===== src/rtl/mealy_pkg.sv =====
// Shared defaults, table entry layout and the state legality check for the
// runtime-programmable Mealy machine.
package mealy_pkg;

    localparam int N_STATES_DEF = 4;
    localparam int IN_W_DEF     = 2;
    localparam int OUT_W_DEF    = 1;
    localparam int CNT_W_DEF    = 8;
    localparam int SW_DEF       = $clog2(N_STATES_DEF);

    // Entry layout at default widths; the table stores {nxt, o} in this order.
    typedef struct packed {
        logic [SW_DEF-1:0]    nxt;
        logic [OUT_W_DEF-1:0] o;
    } mealy_entry_t;

    function automatic logic legal_state(input int unsigned s, input int unsigned n);
        return s < n;
    endfunction

endpackage


===== src/rtl/mealy_table.sv =====
// Flop-based transition table: one combinational read port, one synchronous
// write port, synchronous reset of every row to a self-loop with zero output.
module mealy_table
    import mealy_pkg::*;
#(
    parameter int N_STATES = N_STATES_DEF,
    parameter int IN_W     = IN_W_DEF,
    parameter int OUT_W    = OUT_W_DEF,
    parameter int SW       = $clog2(N_STATES)
) (
    input  logic                clk,
    input  logic                reset,
    input  logic [SW-1:0]       rd_state_i,
    input  logic [IN_W-1:0]     rd_sym_i,
    output logic [SW+OUT_W-1:0] rd_data_o,
    input  logic                we_i,
    input  logic [SW-1:0]       wr_state_i,
    input  logic [IN_W-1:0]     wr_sym_i,
    input  logic [SW+OUT_W-1:0] wr_data_i
);

    localparam int N_SYM = 2 ** IN_W;

    logic [SW+OUT_W-1:0] tbl_q [N_STATES][N_SYM];

    // Rows beyond N_STATES do not exist; the top traps that case separately.
    always_comb begin
        rd_data_o = '0;
        if (legal_state(32'(rd_state_i), N_STATES))
            rd_data_o = tbl_q[rd_state_i][rd_sym_i];
    end

    always_ff @(posedge clk) begin
        if (reset) begin
            for (int r = 0; r < N_STATES; r++)
                for (int c = 0; c < N_SYM; c++)
                    tbl_q[r][c] <= {SW'(r), {OUT_W{1'b0}}};
        end else if (we_i) begin
            tbl_q[wr_state_i][wr_sym_i] <= wr_data_i;
        end
    end

endmodule


===== src/rtl/mealy_prog.sv =====
// Runtime-programmable Mealy machine: current state, last output, step valid
// pulse, saturating step counter and sticky error around a programmable table.
module mealy_prog
    import mealy_pkg::*;
#(
    parameter int N_STATES = N_STATES_DEF,
    parameter int IN_W     = IN_W_DEF,
    parameter int OUT_W    = OUT_W_DEF,
    parameter int CNT_W    = CNT_W_DEF,
    localparam int SW      = $clog2(N_STATES)
) (
    input  logic             clk,
    input  logic             reset,
    input  logic [IN_W-1:0]  sw_in,
    input  logic             ctrl_in,
    input  logic             load_in,
    input  logic [SW-1:0]    state_in,
    input  logic             cfg_we,
    input  logic [SW-1:0]    cfg_state,
    input  logic [IN_W-1:0]  cfg_sym,
    input  logic [SW-1:0]    cfg_next,
    input  logic [OUT_W-1:0] cfg_out,
    output logic [SW-1:0]    state,
    output logic [OUT_W-1:0] out,
    output logic             out_vld,
    output logic             err,
    output logic [CNT_W-1:0] step_cnt
);

    localparam logic [CNT_W-1:0] CNT_MAX = '1;

    logic [SW-1:0]       state_q;
    logic [OUT_W-1:0]    out_q;
    logic                vld_q, err_q;
    logic [CNT_W-1:0]    cnt_q, cnt_d;
    logic [SW+OUT_W-1:0] rd_data;
    logic [SW-1:0]       rd_nxt, preset_d;
    logic [OUT_W-1:0]    rd_o;
    logic                in_legal, cur_legal, nxt_legal, cfg_legal, wr_ok;

    assign {rd_nxt, rd_o} = rd_data;

    assign in_legal  = legal_state(32'(state_in), N_STATES);
    assign cur_legal = legal_state(32'(state_q), N_STATES);
    assign nxt_legal = legal_state(32'(rd_nxt), N_STATES);
    assign cfg_legal = legal_state(32'(cfg_state), N_STATES) &&
                       legal_state(32'(cfg_next), N_STATES);
    assign wr_ok     = cfg_we && cfg_legal;
    assign preset_d  = in_legal ? state_in : '0;
    assign cnt_d     = (cnt_q == CNT_MAX) ? cnt_q : cnt_q + 1'b1;

    // Table write lands at the edge, so a same-cycle step reads the old entry.
    mealy_table #(
        .N_STATES (N_STATES),
        .IN_W     (IN_W),
        .OUT_W    (OUT_W),
        .SW       (SW)
    ) u_table (
        .clk        (clk),
        .reset      (reset),
        .rd_state_i (state_q),
        .rd_sym_i   (sw_in),
        .rd_data_o  (rd_data),
        .we_i       (wr_ok),
        .wr_state_i (cfg_state),
        .wr_sym_i   (cfg_sym),
        .wr_data_i  ({cfg_next, cfg_out})
    );

    always_ff @(posedge clk) begin
        if (reset) begin
            state_q <= preset_d;
            err_q   <= !in_legal;
            out_q   <= '0;
            vld_q   <= 1'b0;
            cnt_q   <= '0;
        end else begin
            vld_q <= 1'b0;
            if (cfg_we && !cfg_legal)
                err_q <= 1'b1;
            if (load_in) begin
                state_q <= preset_d;
                cnt_q   <= '0;
                if (!in_legal)
                    err_q <= 1'b1;
            end else if (ctrl_in) begin
                if (cur_legal && nxt_legal) begin
                    state_q <= rd_nxt;
                    out_q   <= rd_o;
                    vld_q   <= 1'b1;
                    cnt_q   <= cnt_d;
                end else begin
                    // Corrupt state: hold position, blank the output, flag it.
                    out_q <= '0;
                    err_q <= 1'b1;
                end
            end
        end
    end

    assign state    = state_q;
    assign out      = out_q;
    assign out_vld  = vld_q;
    assign err      = err_q;
    assign step_cnt = cnt_q;

endmodule


===== config.mk =====
export PLATFORM = ihp-sg13g2
export DESIGN_NAME = mealy_prog
export DESIGN_NICKNAME = d
export VERILOG_FILES = /design/src/rtl/mealy_pkg.sv /design/src/rtl/mealy_table.sv /design/src/rtl/mealy_prog.sv
export SDC_FILE = /design/constraint.sdc
export NUM_CORES = 1
export LEC_CHECK = 0
export BUFFER_PORTS_ARGS = -buffer_cell sg13g2_buf_2
export CELL_PAD_IN_SITES_DETAIL_PLACEMENT = 0
export CELL_PAD_IN_SITES_GLOBAL_PLACEMENT = 1
export CORE_AREA = 20 20 143 146
export DETAILED_ROUTE_END_ITERATION = 10
export DIE_AREA = 0 0 163 166
export PLACE_DENSITY = 0.71
export SKIP_LAST_GASP = 1
export SYNTH_ARGS = -nofsm -noshare
export SYNTH_HDL_FRONTEND = slang
export SYNTH_SLANG_ARGS = --single-unit

===== constraint.sdc =====
create_clock -name clk -period 1.05 [get_ports clk]
set_input_delay 0.2625 -clock clk [delete_from_list [all_inputs] [get_ports clk]]
set_output_delay 0.2625 -clock clk [all_outputs]
set_load 0.03 [all_outputs]

---- After elaboration in Yosys (flattened, before gate mapping) ----
Memories as Yosys holds them, arrays and structs flattened. A register that Yosys moved wholly into a read port is not among the register bits.
Index checks and enable logic that the tools add are counted.
Widths: inputs -> output; s select.
cells by class
  order comparisons ....................... 3
  reductions and logical operators ........ 6
  multiplexer cells ....................... 18
  bitwise operators ....................... 4
  equal/unequal tests ..................... 1
  $add $sub $neg .......................... 1
operators with widths
  kind                 number
  $mux 12              3
  $reduce_or 12->1     1
  $mux 2               5
  $mux 3               3
  $add 8x1->8 const B  1
  $eq 8x8->1 const B   1
  $bmux 3 s2           1
  $demux 3 s2          1
  $ge 3x3->1 const B   2
  $not 2->3            2
  $mux 1               5
  $reduce_and 2->1     2
  $lt 3x1->1 const B   1
  $reduce_bool 3->1    1
  $not 1->1            2
  $reduce_or 2->1      1
  $logic_and 1x1->1    1
storage, ports and cells
  RAM bits ................................ 48
  output and inout bits ................... 13
  register bits ........................... 12
  logic and storage cells ................. 38
  memories ................................ 1
  bits of input ports ..................... 16
memories
  name           depth  width  rd ports  clocked after Yosys merged registers in  write ports  RTL line           text
  u_table.tbl_q  4      12     1         1                                        4            mealy_table.sv:24  logic [SW+OUT_W-1:0] tbl_q [N_STATES][N_SYM];

---- Depth between registers and ports, before layout ----
Gate-level depths: netlist of run 1.
  depth in word-level cells ............... 8
  gate-level depth with buffers ........... 6
  depth with buffers taken out ............ 4

---- Cells and area by module ----
A second synthesis of run 1 with hierarchy kept.
second synthesis, totals
  cell total of the unflattened synthesis .. 272
  area, all modules ....................... 5882.2 µm²
by module, submodules not included
  module       instances  area each (µm²)  cells each  seq. area each (µm²)
  mealy_table  1          4768.1           209         2351.5
  mealy_prog   1          1114.0           63          587.9

---- Least setup slack after synthesis of run 1 ----
Ideal clock, no wire load.
  kind .................................... input-to-reg
  from .................................... in sw_in[0]
  to ...................................... reg (tool-made name)
  slack ................................... -0.019 ns
  library setup time ...................... 0.127 ns
  path buffers ............................ 1
  required time ........................... 0.923 ns
  arrival time ............................ 0.942 ns
  cell stages on the path ................. 5
  path through ............................ buf_4 mux4_1 mux2_1 a221oi_1 o21ai_1
RTL lines
  element          RTL line          text
  start, declared  mealy_prog.sv:14  input logic [IN_W-1:0] sw_in,

---- Worst setup path in the final report of run 1 ----
  from .................................... reg cnt_q[5], in the netlist step_cnt[5]
  to ...................................... out step_cnt[5]
RTL lines
  element                 RTL line          text
  start, declared         mealy_prog.sv:35  logic [CNT_W-1:0] cnt_q, cnt_d;
  start signal, assigned  mealy_prog.sv:91  cnt_q <= cnt_d;
  end, declared           mealy_prog.sv:27  output logic [CNT_W-1:0] step_cnt
No word-level cell between the ends.

==> metrics.log, run 1 <==
[metrics] worst hold path type: in2reg
[metrics] Clk pwr share: about a third
[metrics] routability congestion estimate: around 0.48
[metrics] cts bufs inserted: 17
[metrics] layout overhead on the synthesized area: 23.3%
[metrics] cell count after placement: just under 400
[metrics] setup-violating endpoint count in the final report: 0
[metrics] top cell type by total area after synthesis: sg13g2_dfrbpq_1
[metrics] Worst Max-Slew Pin Slew: ~220 ps
[metrics] yosys warns: 1
[metrics] starting density of the core: 39.9%
[metrics] via count of the first global-routing pass: roughly 2,500
[metrics] Root Buffer Master: sg13g2_buf_4
[metrics] remaining routing DRC violations: 0
[metrics] data required time at the worst endpoint: roughly 790 ps
[metrics] number of antenna violations at the first check in global routing: 0
[metrics] CTS tree: done
[metrics] number of violations reported at the end of detailed-routing iteration 0: approximately 130
[metrics] cell with the largest stage delay on the worst path: sg13g2_dfrbpq_1
[metrics] category of the critical setup timing path: reg2out
[metrics] cell types with the highest counts after synthesis: 62 x sg13g2_dfrbpq_1, 58 x sg13g2_mux2_1, 40 x sg13g2_nor2b_1
[metrics] fin. max-slew vios: 0
[metrics] overall routing resource usage: around 5.8%
[metrics] global route total overflow: 0
[metrics] Die X: about 160 um
[metrics] first-pass iteration count of the detailed router: 4
[metrics] half-perimeter wire length after detailed placement: around 8700 um
[metrics] placement row count: 32
[metrics] first-pass GRT wire length: 17,200 um
[metrics] fraction of layout cells with a size suffix above 1: between 10% and 20%
[metrics] Power Internal: roughly 4.5 mW
[metrics] net count reported at finish: 430
[metrics] tightest slew margin relative to the limit: between 90% and 100%
[metrics] synthesized area per cell: 21.1 sq um
[metrics] area fraction of the dominant cell type after synthesis: between 50 and 60%
[metrics] failing checks: fanout limit
[metrics] static leakage: slightly above 500 nW
[metrics] Syn Std Cell Area: 5900 sq um
[metrics] Boundary Pins: 29
[metrics] list of cells traversed by the critical path: buf_2, buf_4
[metrics] clock period minus worst slack: approximately 990 ps
[metrics] final-report hold violation count: 0
[metrics] part of the power in registers: roughly 60%
[metrics] area enclosed by the die boundary: between 20,000 and 30,000 sq um
[metrics] Buffers & Inverters on Critical Path: 2
[metrics] Clk pin slew, worst setup/hold paths: 30 ps
[metrics] number of buffer cells added on primary ports: 27
[metrics] diode count: 0
[metrics] synth top area cells: sg13g2_dfrbpq_1 51%, sg13g2_mux2_1 18%, sg13g2_mux4_1 6.5%
[metrics] # H-tree levels: 4
[metrics] period utilisation layout: about 95%
[metrics] register area share after synthesis: around 50%
[metrics] clock insertion delay at the later pin of the skew report: about 330 ps
[metrics] wire length per cell: between 20 and 30 um
[metrics] Worst Path Max Fanout: 5
[metrics] gate count of the mapped netlist: 280
[metrics] Tap Cells: 0
[metrics] maxcap violations: 0
[metrics] Max Clock Freq: roughly 1000 MHz
[metrics] Comb power frac: about 6.2%
[metrics] peak supply drop: 12.4 mV
[metrics] PnR Total Power: about 5.4 mW
[metrics] final-layout setup total negative slack: 0 ps
[metrics] Die Span Y: 166 um
[metrics] Max Root-Sink Buffers: 2
[metrics] number of distinct library cell variants in the gate-level netlist after synthesis: 32
[metrics] max-fanout violation count: 1
[metrics] Yosys reg bits: 62
[metrics] register-to-register setup slack: 70 ps
[metrics] final wirelength: around 11,000 um
[metrics] CORE AREA: between 10,000 and 15,000 sq um
[metrics] delay of the slowest cell on the worst path: about 180 ps
[metrics] via-per-instance ratio: roughly 5.5
[metrics] reported net switching power: slightly below 0.9 mW
[metrics] Synth Flop Type: sg13g2_dfrbpq_1
[metrics] CTS sink count: 62
[metrics] fin cells: just over 400
[metrics] share of total power consumed by net switching: 16.3%
[metrics] total power per unit cell area: roughly 740 nW/um^2
[metrics] largest net degree at the start of global routing: 17
[metrics] data arrival time of the critical path: around 730 ps
[metrics] status: finished, violations left
[metrics] Startpoint Class: flip-flop
[metrics] unrepaired setup endpoints after global routing: false
[metrics] Placed Area: between 6000 and 7000 sq um
[metrics] ANT nets after route: 0
[metrics] cell with the most instances after synthesis: sg13g2_dfrbpq_1
[metrics] largest delay contributor family on the critical path: buffers and inverters
[metrics] design area: about 7300 sq um
[metrics] vias post-DR: between 2,000 and 2,500
[metrics] critical path capture point type: output pin
[metrics] final-layout fill cell count: 862
[metrics] Fin Clk Skew: 5.17 ps
## cell families (layout without fill, tap and decap cells)
| logic type | Yosys count | after routing | share of synthesized area (%) |
|---|---|---|---|
| xor gates and xnor gates | 1 | 1 | 0.246 |
| buffers and inverters | 23 | 96 | 3.38 |
| muxes | 68 | 68 | 24.3 |
| and+or+nand+nor | 108 | 108 | 17.7 |
| other | 2 | 63 | 0.246 |
| AOI/OAI and AO/OA | 16 | 16 | 2.64 |
| DFF | 62 | 62 | 51.5 |
## through the flow
step	util, %	setup slack [ps]	hold WS [ps]
after floorplan	-	16.7	362
after global placement	46.2	-118	321
after detailed placement	46.2	-135	323
after CTS	49.0	0.426	151
after global routing	49.2	2.13	138
final	49.2	56.2	165
## area by class of cell
type / instances / area [sq um] / area share [%]
flip-flops and latches: 62 / 3040 / 41.8
multi-input cells: 193 / 2650 / 36.4
repair buffers: 70 / 677 / 9.30
tie cells: 63 / 457 / 6.28
clock buffers: 17 / 392 / 5.39
inverters: 7 / 50.8 / 0.698
clock inverters: 2 / 10.9 / 0.150
## routing by layer
metal	global-route usage, %	share of wire [%]	routed length [um]
Metal2	13.5	51	5550
Metal3	9.80	46	5010
Metal4	0.263	2.7	294
Metal5	0	0	0
## worst min-delay path: stages
cell and delay (ps):
sg13g2_buf_2 50, sg13g2_a221oi_1 60, sg13g2_o21ai_1 50
## worst paths after layout
path	start	to	cells after the start
setup / recovery	step_cnt[5]	step_cnt[5]	2
hold / removal	state_in[0]	state[0]	3
hold reg to reg	out	out	2
setup reg to reg	flip-flop	flip-flop	4
## power by group through the flow
| stage | Sequential, mW | Clock, mW | Combinational (mW) |
|---|---|---|---|
| floorplan | 3.21 | 0 | 0.222 |
| global placement | 3.21 | 0 | 0.331 |
| detailed placement | 3.21 | 0 | 0.334 |
| CTS | 3.18 | 1.88 | 0.335 |
| global route | 3.18 | 1.97 | 0.365 |
| finish | 3.18 | 1.84 | 0.334 |
## registers in the layout, indices dropped and copies added, names as in the netlist, named ones only
signal / cells
out: 1
out_vld: 1
state: 2
u_table.tbl_q: 48
step_cnt: 8
## repair_timing
item / in CTS / in global routing
setup buffers: 0 / 2
gates resized for setup: 6 / 3
pin swaps: 0 / 2
hold buffers: 0 / 0
endpoints found under the setup margin: 5 / 7
hold endpoints to repair: 0 / 0
## placed cells by master, fill, tap and decap left out, types with 9 or more instances in the layout
cell / instances
sg13g2_tiehi: 62
sg13g2_mux4_1: 10
sg13g2_nor2b_1: 40
sg13g2_buf_4: 9
sg13g2_dfrbpq_1: 60
sg13g2_buf_1: 25
sg13g2_mux2_1: 58
sg13g2_buf_8: 19
sg13g2_nor2_2: 9
sg13g2_buf_2: 34
sg13g2_or2_1: 17
Note: power is estimated with default switching activity, not from simulation.
==> run 2, diff against run 1 <==
--- a/config.mk
+++ b/config.mk
@@ -8,10 +8,10 @@
 export BUFFER_PORTS_ARGS = -buffer_cell sg13g2_buf_2
 export CELL_PAD_IN_SITES_DETAIL_PLACEMENT = 0
 export CELL_PAD_IN_SITES_GLOBAL_PLACEMENT = 1
-export CORE_AREA = 20 20 143 146
+export CORE_AREA = 20 20 162 165
 export DETAILED_ROUTE_END_ITERATION = 10
-export DIE_AREA = 0 0 163 166
-export PLACE_DENSITY = 0.71
+export DIE_AREA = 0 0 182 185
+export PLACE_DENSITY = 0.56
 export SKIP_LAST_GASP = 1
 export SYNTH_ARGS = -nofsm -noshare
 export SYNTH_HDL_FRONTEND = slang
==> run 2 against run 1 <==
  * Highest routed layer unchanged
  * Clock skew grew 12 ps
  * Largest cell class unchanged
  * Design area grew 5.2%
  * Via count shrank 1.5%
  * Clock power rose by 72%
  * First-iteration DRC count fell by 41%
  * Combinational power up 6%
  * The flow still finishes with violations (fanout limit)
  * Core utilization shrank 10 points
  * Global-route usage down 1.1 points
  * Register-to-register slack about the same
  * Fmax rose by 1.3%
  * Non-clock buffer count down 2
  * Routed wire length grew 2.7%
==> metrics.log, run 2 (same netlist as run 1, synthesis figures left out) <==
[metrics] status: finished, violations left
[metrics] largest net degree at the start of global routing: 17 (unchanged)
[metrics] Max Root-Sink Buffers: 2 (unchanged)
[metrics] fraction of layout cells with a size suffix above 1: 20.4% (+1.5 points)
[metrics] number of buffers added to fix hold violations after cts: 0 (unchanged)
[metrics] Largest register FFs: 48 (unchanged)
[metrics] data required time at the worst endpoint: 790 ps (about the same)
[metrics] routability congestion estimate: 0.476 (+0.15%)
[metrics] peak supply drop: 5.21 mV (-58%)
[metrics] clock insertion delay at the later pin of the skew report: 300 ps (-30 ps)
[metrics] CTS sink count: 62 (unchanged)
[metrics] net count reported at finish: 428 (-0.47%)
[metrics] placement row count: 37 (+16%)
[metrics] Boundary Pins: 29 (unchanged)
[metrics] CORE AREA: 19,800 sq um (+34%)
[metrics] setup-violating endpoint count in the final report: 0 (unchanged)
[metrics] ANT nets after route: 0 (unchanged)
[metrics] category of the critical setup timing path: reg2out
[metrics] starting density of the core: 29.8% (-10 points)
[metrics] Root Buffer Master: sg13g2_buf_8
[metrics] number of buffer cells added on primary ports: 27 (unchanged)
[metrics] highest-count cells in the layout ignoring fill and taps: 62 x sg13g2_tiehi, 61 x sg13g2_dfrbpq_1, 58 x sg13g2_mux2_1
[metrics] area enclosed by the die boundary: 33,700 sq um (+24%)
[metrics] via-per-instance ratio: 5.42 (-1.0%)
[metrics] via count of the first global-routing pass: 2,489 (-2.2%)
[metrics] vias post-DR: 2,235 (-1.5%)
[metrics] hold depth: 3 (unchanged)
[metrics] Worst Max-Slew Pin Slew: 190 ps (-32.7 ps)
[metrics] final standard cell utilization of the core: 38.7% (-10 points)
[metrics] remaining routing DRC violations: 0 (unchanged)
[metrics] Startpoint Class: flip-flop
[metrics] clock period minus worst slack: 981 ps (-13.2 ps)
[metrics] first-pass iteration count of the detailed router: 4 (unchanged)
[metrics] unrepaired setup endpoints after global routing: true
[metrics] CTS tree: done
[metrics] most common cell after layout, fill and taps aside: sg13g2_tiehi
[metrics] # H-tree levels: 4 (unchanged)
[metrics] final-layout fill cell count: 1,235 (+43%)
[metrics] data arrival time of the critical path: 720 ps (about the same)
[metrics] Max Clock Freq: 1020 MHz (+1.3%)
[metrics] WHS: 174 ps (+9.28 ps)
[metrics] Clk pin slew, worst setup/hold paths: 30 ps (about the same)
[metrics] period utilisation layout: 93.4% (-1.3 points)
[metrics] critical path capture point type: output pin
[metrics] cts bufs inserted: 17 (unchanged)
[metrics] Worst Path Max Fanout: 5 (unchanged)
[metrics] Die X: 182 um (+12%)
[metrics] static leakage: 805 nW (+59%)
[metrics] max-fanout violation count: 1 (unchanged)
[metrics] maxcap violations: 0 (unchanged)
[metrics] Die Span Y: 185 um (+11%)
[metrics] tightest slew margin relative to the limit: 92.4% (+1.3 points)
[metrics] final-report hold violation count: 0 (unchanged)
[metrics] Tap Cells: 0 (unchanged)
[metrics] diode count: 0 (unchanged)
[metrics] Top reg by flops: u_table.tbl_q
[metrics] number of violations reported at the end of detailed-routing iteration 0: 75 (-41%)
[metrics] overall routing resource usage: 4.70% (-1.1 points)
[metrics] wire length per cell: 27.1 um (+3.2%)
[metrics] final wirelength: 11,100 um (+2.7%)
[metrics] layout overhead on the synthesized area: 29.8%
[metrics] worst hold path type: in2reg
[metrics] Fin Clk Skew: 17.0 ps (+11.9 ps)
[metrics] total power per unit cell area: 876 nW/um^2 (+19%)
[metrics] r2r worst-path depth: 4 (unchanged)
[metrics] number of antenna violations at the first check in global routing: 0 (unchanged)
[metrics] fin. max-slew vios: 0 (unchanged)
[metrics] first-pass GRT wire length: 17,100 um (-0.42%)
[metrics] global route total overflow: 0 (unchanged)
[metrics] failing checks: fanout limit
[metrics] half-perimeter wire length after detailed placement: 8450 um (-2.6%)
## run 2: routing by layer
metal / track usage, % / vias up / wire (um)
Metal2: 11.2 / 999 / 5760
Metal5: 0 / - / 0
Metal4: 0 / 0 / 7
Metal1: - / 1234 / -
Metal3: 7.99 / 2 / 5380
## run 2: area by class of cell
type | count | area (sq um) | area share (%)
sequential | 62 | 3040 | 39.7
multi-input combinational | 193 | 2650 | 34.6
clock buffer | 17 | 749 | 9.78
timing repair buffer | 68 | 702 | 9.17
tie | 63 | 457 | 5.97
inverter | 7 | 50.8 | 0.663
clock inverter | 2 | 10.9 | 0.142
## run 2: power by group
part / total, mW / internal (mW) / switching (mW)
registers: 3.18 / 3.16 / 0.0216
clock network: 3.17 / 2.28 / 0.888
logic: 0.353 / 0.177 / 0.177
total: 6.71 / 5.62 / 1.09
## run 2: stage by stage
step | TNS [ps] | setup slack, ps | std cells | cell area [sq um] | total power, mW
2_1_floorplan | 0 | 16.7 | 341 | 6350 | 3.43
3_3_place_gp | -3830 | -175 | 392 | 6870 | 3.56
3_5_place_dp | -3810 | -140 | 392 | 6870 | 3.56
4_1_cts | 0 | 2.53 | 411 | 7640 | 6.77
5_1_grt | -50.2 | -12.7 | 412 | 7660 | 6.90
6_report | 0 | 69.4 | 412 | 7660 | 6.71
## run 2: critical path: stages (launching register included)
cell and delay, ps:
sg13g2_dfrbpq_1 190, sg13g2_buf_2 110, sg13g2_buf_4 120
## run 2: worst paths after layout
| check | from | end | slack (ps) |
|---|---|---|---|
| min reg2reg | out | out | 320 |
| max reg2reg | step_cnt[2] | step_cnt[5] | 80 |
| max | step_cnt[1] | step_cnt[1] | 70 |
| min | ctrl_in | step_cnt[2] | 170 |
## run 2: timing repair
action / 4_1_cts / 5_1_grt
resized for setup: 1 / 4
endpoints found under the setup margin: 2 / 11
setup buffers: 0 / 2
pin swaps: 0 / 4
==> run 3, diff against run 2 <==
--- a/config.mk
+++ b/config.mk
@@ -6,12 +6,12 @@
 export NUM_CORES = 1
 export LEC_CHECK = 0
 export BUFFER_PORTS_ARGS = -buffer_cell sg13g2_buf_2
-export CELL_PAD_IN_SITES_DETAIL_PLACEMENT = 0
-export CELL_PAD_IN_SITES_GLOBAL_PLACEMENT = 1
+export CELL_PAD_IN_SITES_DETAIL_PLACEMENT = 1
+export CELL_PAD_IN_SITES_GLOBAL_PLACEMENT = 2
 export CORE_AREA = 20 20 162 165
 export DETAILED_ROUTE_END_ITERATION = 10
 export DIE_AREA = 0 0 182 185
-export PLACE_DENSITY = 0.56
+export PLACE_DENSITY = 0.63
 export SKIP_LAST_GASP = 1
 export SYNTH_ARGS = -nofsm -noshare
 export SYNTH_HDL_FRONTEND = slang
==> run 3 against run 2 <==
  * The run still ends with fanout limit unresolved
  * Sequential cell count did not move
  * Hold slack better by 11 ps
  * Global-route usage grew 0.45 points
  * Critical endpoint is now step_cnt[7]
  * Routed wire length grew 7.9%
==> metrics.log, run 3 (same netlist as run 1, synthesis figures left out) <==
[metrics] period utilisation layout: 94.8% (+1.4 points)
[metrics] worst hold path type: in2reg
[metrics] via count of the first global-routing pass: 2,689 (+8.0%)
[metrics] diode count: 0 (unchanged)
[metrics] beginning of the worst hold path: cfg_out
[metrics] fin cells: 423 (+2.7%)
[metrics] unrepaired setup endpoints after global routing: true
[metrics] setup-violating endpoint count in the final report: 0 (unchanged)
[metrics] status: finished, violations left
[metrics] most common cell after layout, fill and taps aside: sg13g2_tiehi
[metrics] static leakage: 770 nW (-4.4%)
[metrics] CORE AREA: 19,800 sq um (unchanged)
[metrics] reported net switching power: 1.07 mW (-1.4%)
[metrics] highest-count cells in the layout ignoring fill and taps: 62 x sg13g2_tiehi, 60 x sg13g2_dfrbpq_1, 58 x sg13g2_mux2_1
[metrics] area enclosed by the die boundary: 33,700 sq um (unchanged)
[metrics] Max Root-Sink Buffers: 2 (unchanged)
[metrics] overall routing resource usage: 5.16% (+0.45 points)
[metrics] max-fanout violation count: 1 (unchanged)
[metrics] number of buffer cells added on primary ports: 27 (unchanged)
[metrics] Boundary Pins: 29 (unchanged)
[metrics] fraction of layout cells with a size suffix above 1: 18.7% (-1.7 points)
[metrics] Worst Path Max Fanout: 5 (unchanged)
[metrics] Clk pwr share: 47.2% (about the same)
[metrics] # H-tree levels: 4 (unchanged)
[metrics] CTS tree: done
[metrics] Power Internal: 5.61 mW (-0.13%)
[metrics] data arrival time of the critical path: 730 ps (about the same)
[metrics] PnR Total Power: 6.68 mW (-0.34%)
[metrics] final wirelength: 12,000 um (+7.9%)
[metrics] capture endpoint of the worst hold path: u_table.tbl_q[0][9]
[metrics] placement row count: 37 (unchanged)
[metrics] Top reg by flops: u_table.tbl_q
[metrics] fin. max-slew vios: 0 (unchanged)
[metrics] reg-to-reg critical path endpoint: state[1]
[metrics] Fin Clk Skew: 5.36 ps (-11.7 ps)
[metrics] critical path capture point type: output pin
[metrics] number of buffers added to fix hold violations after cts: 0 (unchanged)
[metrics] number of antenna violations at the first check in global routing: 0 (unchanged)
[metrics] Tap Cells: 0 (unchanged)
[metrics] Max Clock Freq: 1000 MHz (-1.5%)
[metrics] routability congestion estimate: 0.483 (+1.5%)
[metrics] net count reported at finish: 439 (+2.6%)
[metrics] hold depth: 2 (-1)
[metrics] final standard cell utilization of the core: 38.9% (+0.27 points)
[metrics] cts bufs inserted: 17 (unchanged)
[metrics] r2r worst-path depth: 4 (unchanged)
[metrics] Placed Area: 6910 sq um (+0.50%)
[metrics] share of total power consumed by net switching: 16.0% (-0.18 points)
[metrics] wire length per cell: 28.4 um (+5.1%)
[metrics] Startpoint Class: flip-flop
[metrics] clock period minus worst slack: 996 ps (+15.2 ps)
[metrics] ANT nets after route: 0 (unchanged)
[metrics] half-perimeter wire length after detailed placement: 9480 um (+12%)
[metrics] starting density of the core: 29.8% (unchanged)
[metrics] clock insertion delay at the later pin of the skew report: 290 ps (about the same)
[metrics] number of violations reported at the end of detailed-routing iteration 0: 84 (+12%)
[metrics] tightest slew margin relative to the limit: 92.3% (-0.17 points)
[metrics] Root Buffer Master: sg13g2_buf_8
[metrics] first-pass iteration count of the detailed router: 4 (unchanged)
[metrics] register-to-register setup slack: 60 ps (-20 ps)
[metrics] first-pass GRT wire length: 18,500 um (+8.3%)
[metrics] design area: 7710 sq um (+0.69%)
[metrics] final-report hold violation count: 0 (unchanged)
[metrics] layout overhead on the synthesized area: 30.7%
[metrics] Die Span Y: 185 um (unchanged)
[metrics] via-per-instance ratio: 5.51 (+1.5%)
[metrics] Die X: 182 um (unchanged)
[metrics] Clk pin slew, worst setup/hold paths: 30 ps (about the same)
[metrics] Largest register FFs: 48 (unchanged)
[metrics] CTS sink count: 62 (unchanged)
[metrics] data required time at the worst endpoint: 790 ps (about the same)
[metrics] failing checks: fanout limit
[metrics] peak supply drop: 8.07 mV (+55%)
[metrics] category of the critical setup timing path: reg2out
[metrics] cell count after placement: 403 (+2.8%)
[metrics] vias post-DR: 2,330 (+4.3%)
[metrics] total power per unit cell area: 867 nW/um^2 (-1.0%)
[metrics] global route total overflow: 0 (unchanged)
[metrics] Worst Max-Slew Pin Slew: 194 ps (+4.29 ps)
[metrics] part of the power in registers: 47.7% (+0.2 points)
[metrics] largest net degree at the start of global routing: 17 (unchanged)
[metrics] Comb power frac: 5.1% (-0.2 points)
[metrics] maxcap violations: 0 (unchanged)
[metrics] remaining routing DRC violations: 0 (unchanged)
[metrics] final-layout fill cell count: 1,355 (+9.7%)
[run 3: area by class of cell]
type | count | area (sq um) | area share, %
multi-input combinational | 193 | 2660 | 34.4
clock inverter | 2 | 10.9 | 0.141
tie | 63 | 457 | 5.93
timing repair buffer | 79 | 746 | 9.67
inverter | 7 | 50.8 | 0.659
sequential | 62 | 3040 | 39.4
clock buffer | 17 | 749 | 9.72
[run 3: repair_timing]
action / in CTS / in global routing
setup endpoints to repair: 2 / 11
setup buffers: 0 / 1
resized for setup: 1 / 10
pin swaps: 0 / 4
[run 3: metrics by stage]
stage,setup TNS [ps],hold WS (ps),setup slack (ps)
final,0,185,54.2
after global routing,-93.5,166,-35.3
after CTS,0,176,6.56
after detailed placement,-7010,320,-178
after global placement,-6790,318,-185
after floorplan,0,362,16.7
[run 3: worst max path at each step]
stage | start | end | slack, ps | cells past startpoint
after global placement | reset | u_table.tbl_q[3][10] | -190 | 6
after floorplan | reset | u_table.tbl_q[2][0] | 20 | 5
final | step_cnt[7] | step_cnt[7] | 50 | 2
after CTS | step_cnt[1] | step_cnt[1] | 7 | 2
after detailed placement | reset | u_table.tbl_q[3][10] | -180 | 6
after global routing | flip-flop | flip-flop | -40 | 4
[run 3: metal layers]
layer | wire [um] | share of wire (%) | GRT usage, %
Metal2 | 6480 | 54 | 12.4
Metal3 | 5510 | 46 | 8.67
Metal4 | 39 | 0.32 | 0
Metal5 | 0 | 0 | 0
[run 3: power groups by stage]
stage	combinational, mW	clock, mW	sequential (mW)
3_3_place_gp	0.342	0	3.21
4_1_cts	0.343	3.22	3.19
5_1_grt	0.379	3.32	3.19
2_1_floorplan	0.222	0	3.21
6_report	0.343	3.15	3.19
3_5_place_dp	0.342	0	3.21
[run 3: critical path: stages (launching register included)]
cell and delay (ps):
sg13g2_dfrbpq_1 180, sg13g2_buf_1 120, sg13g2_buf_2 140
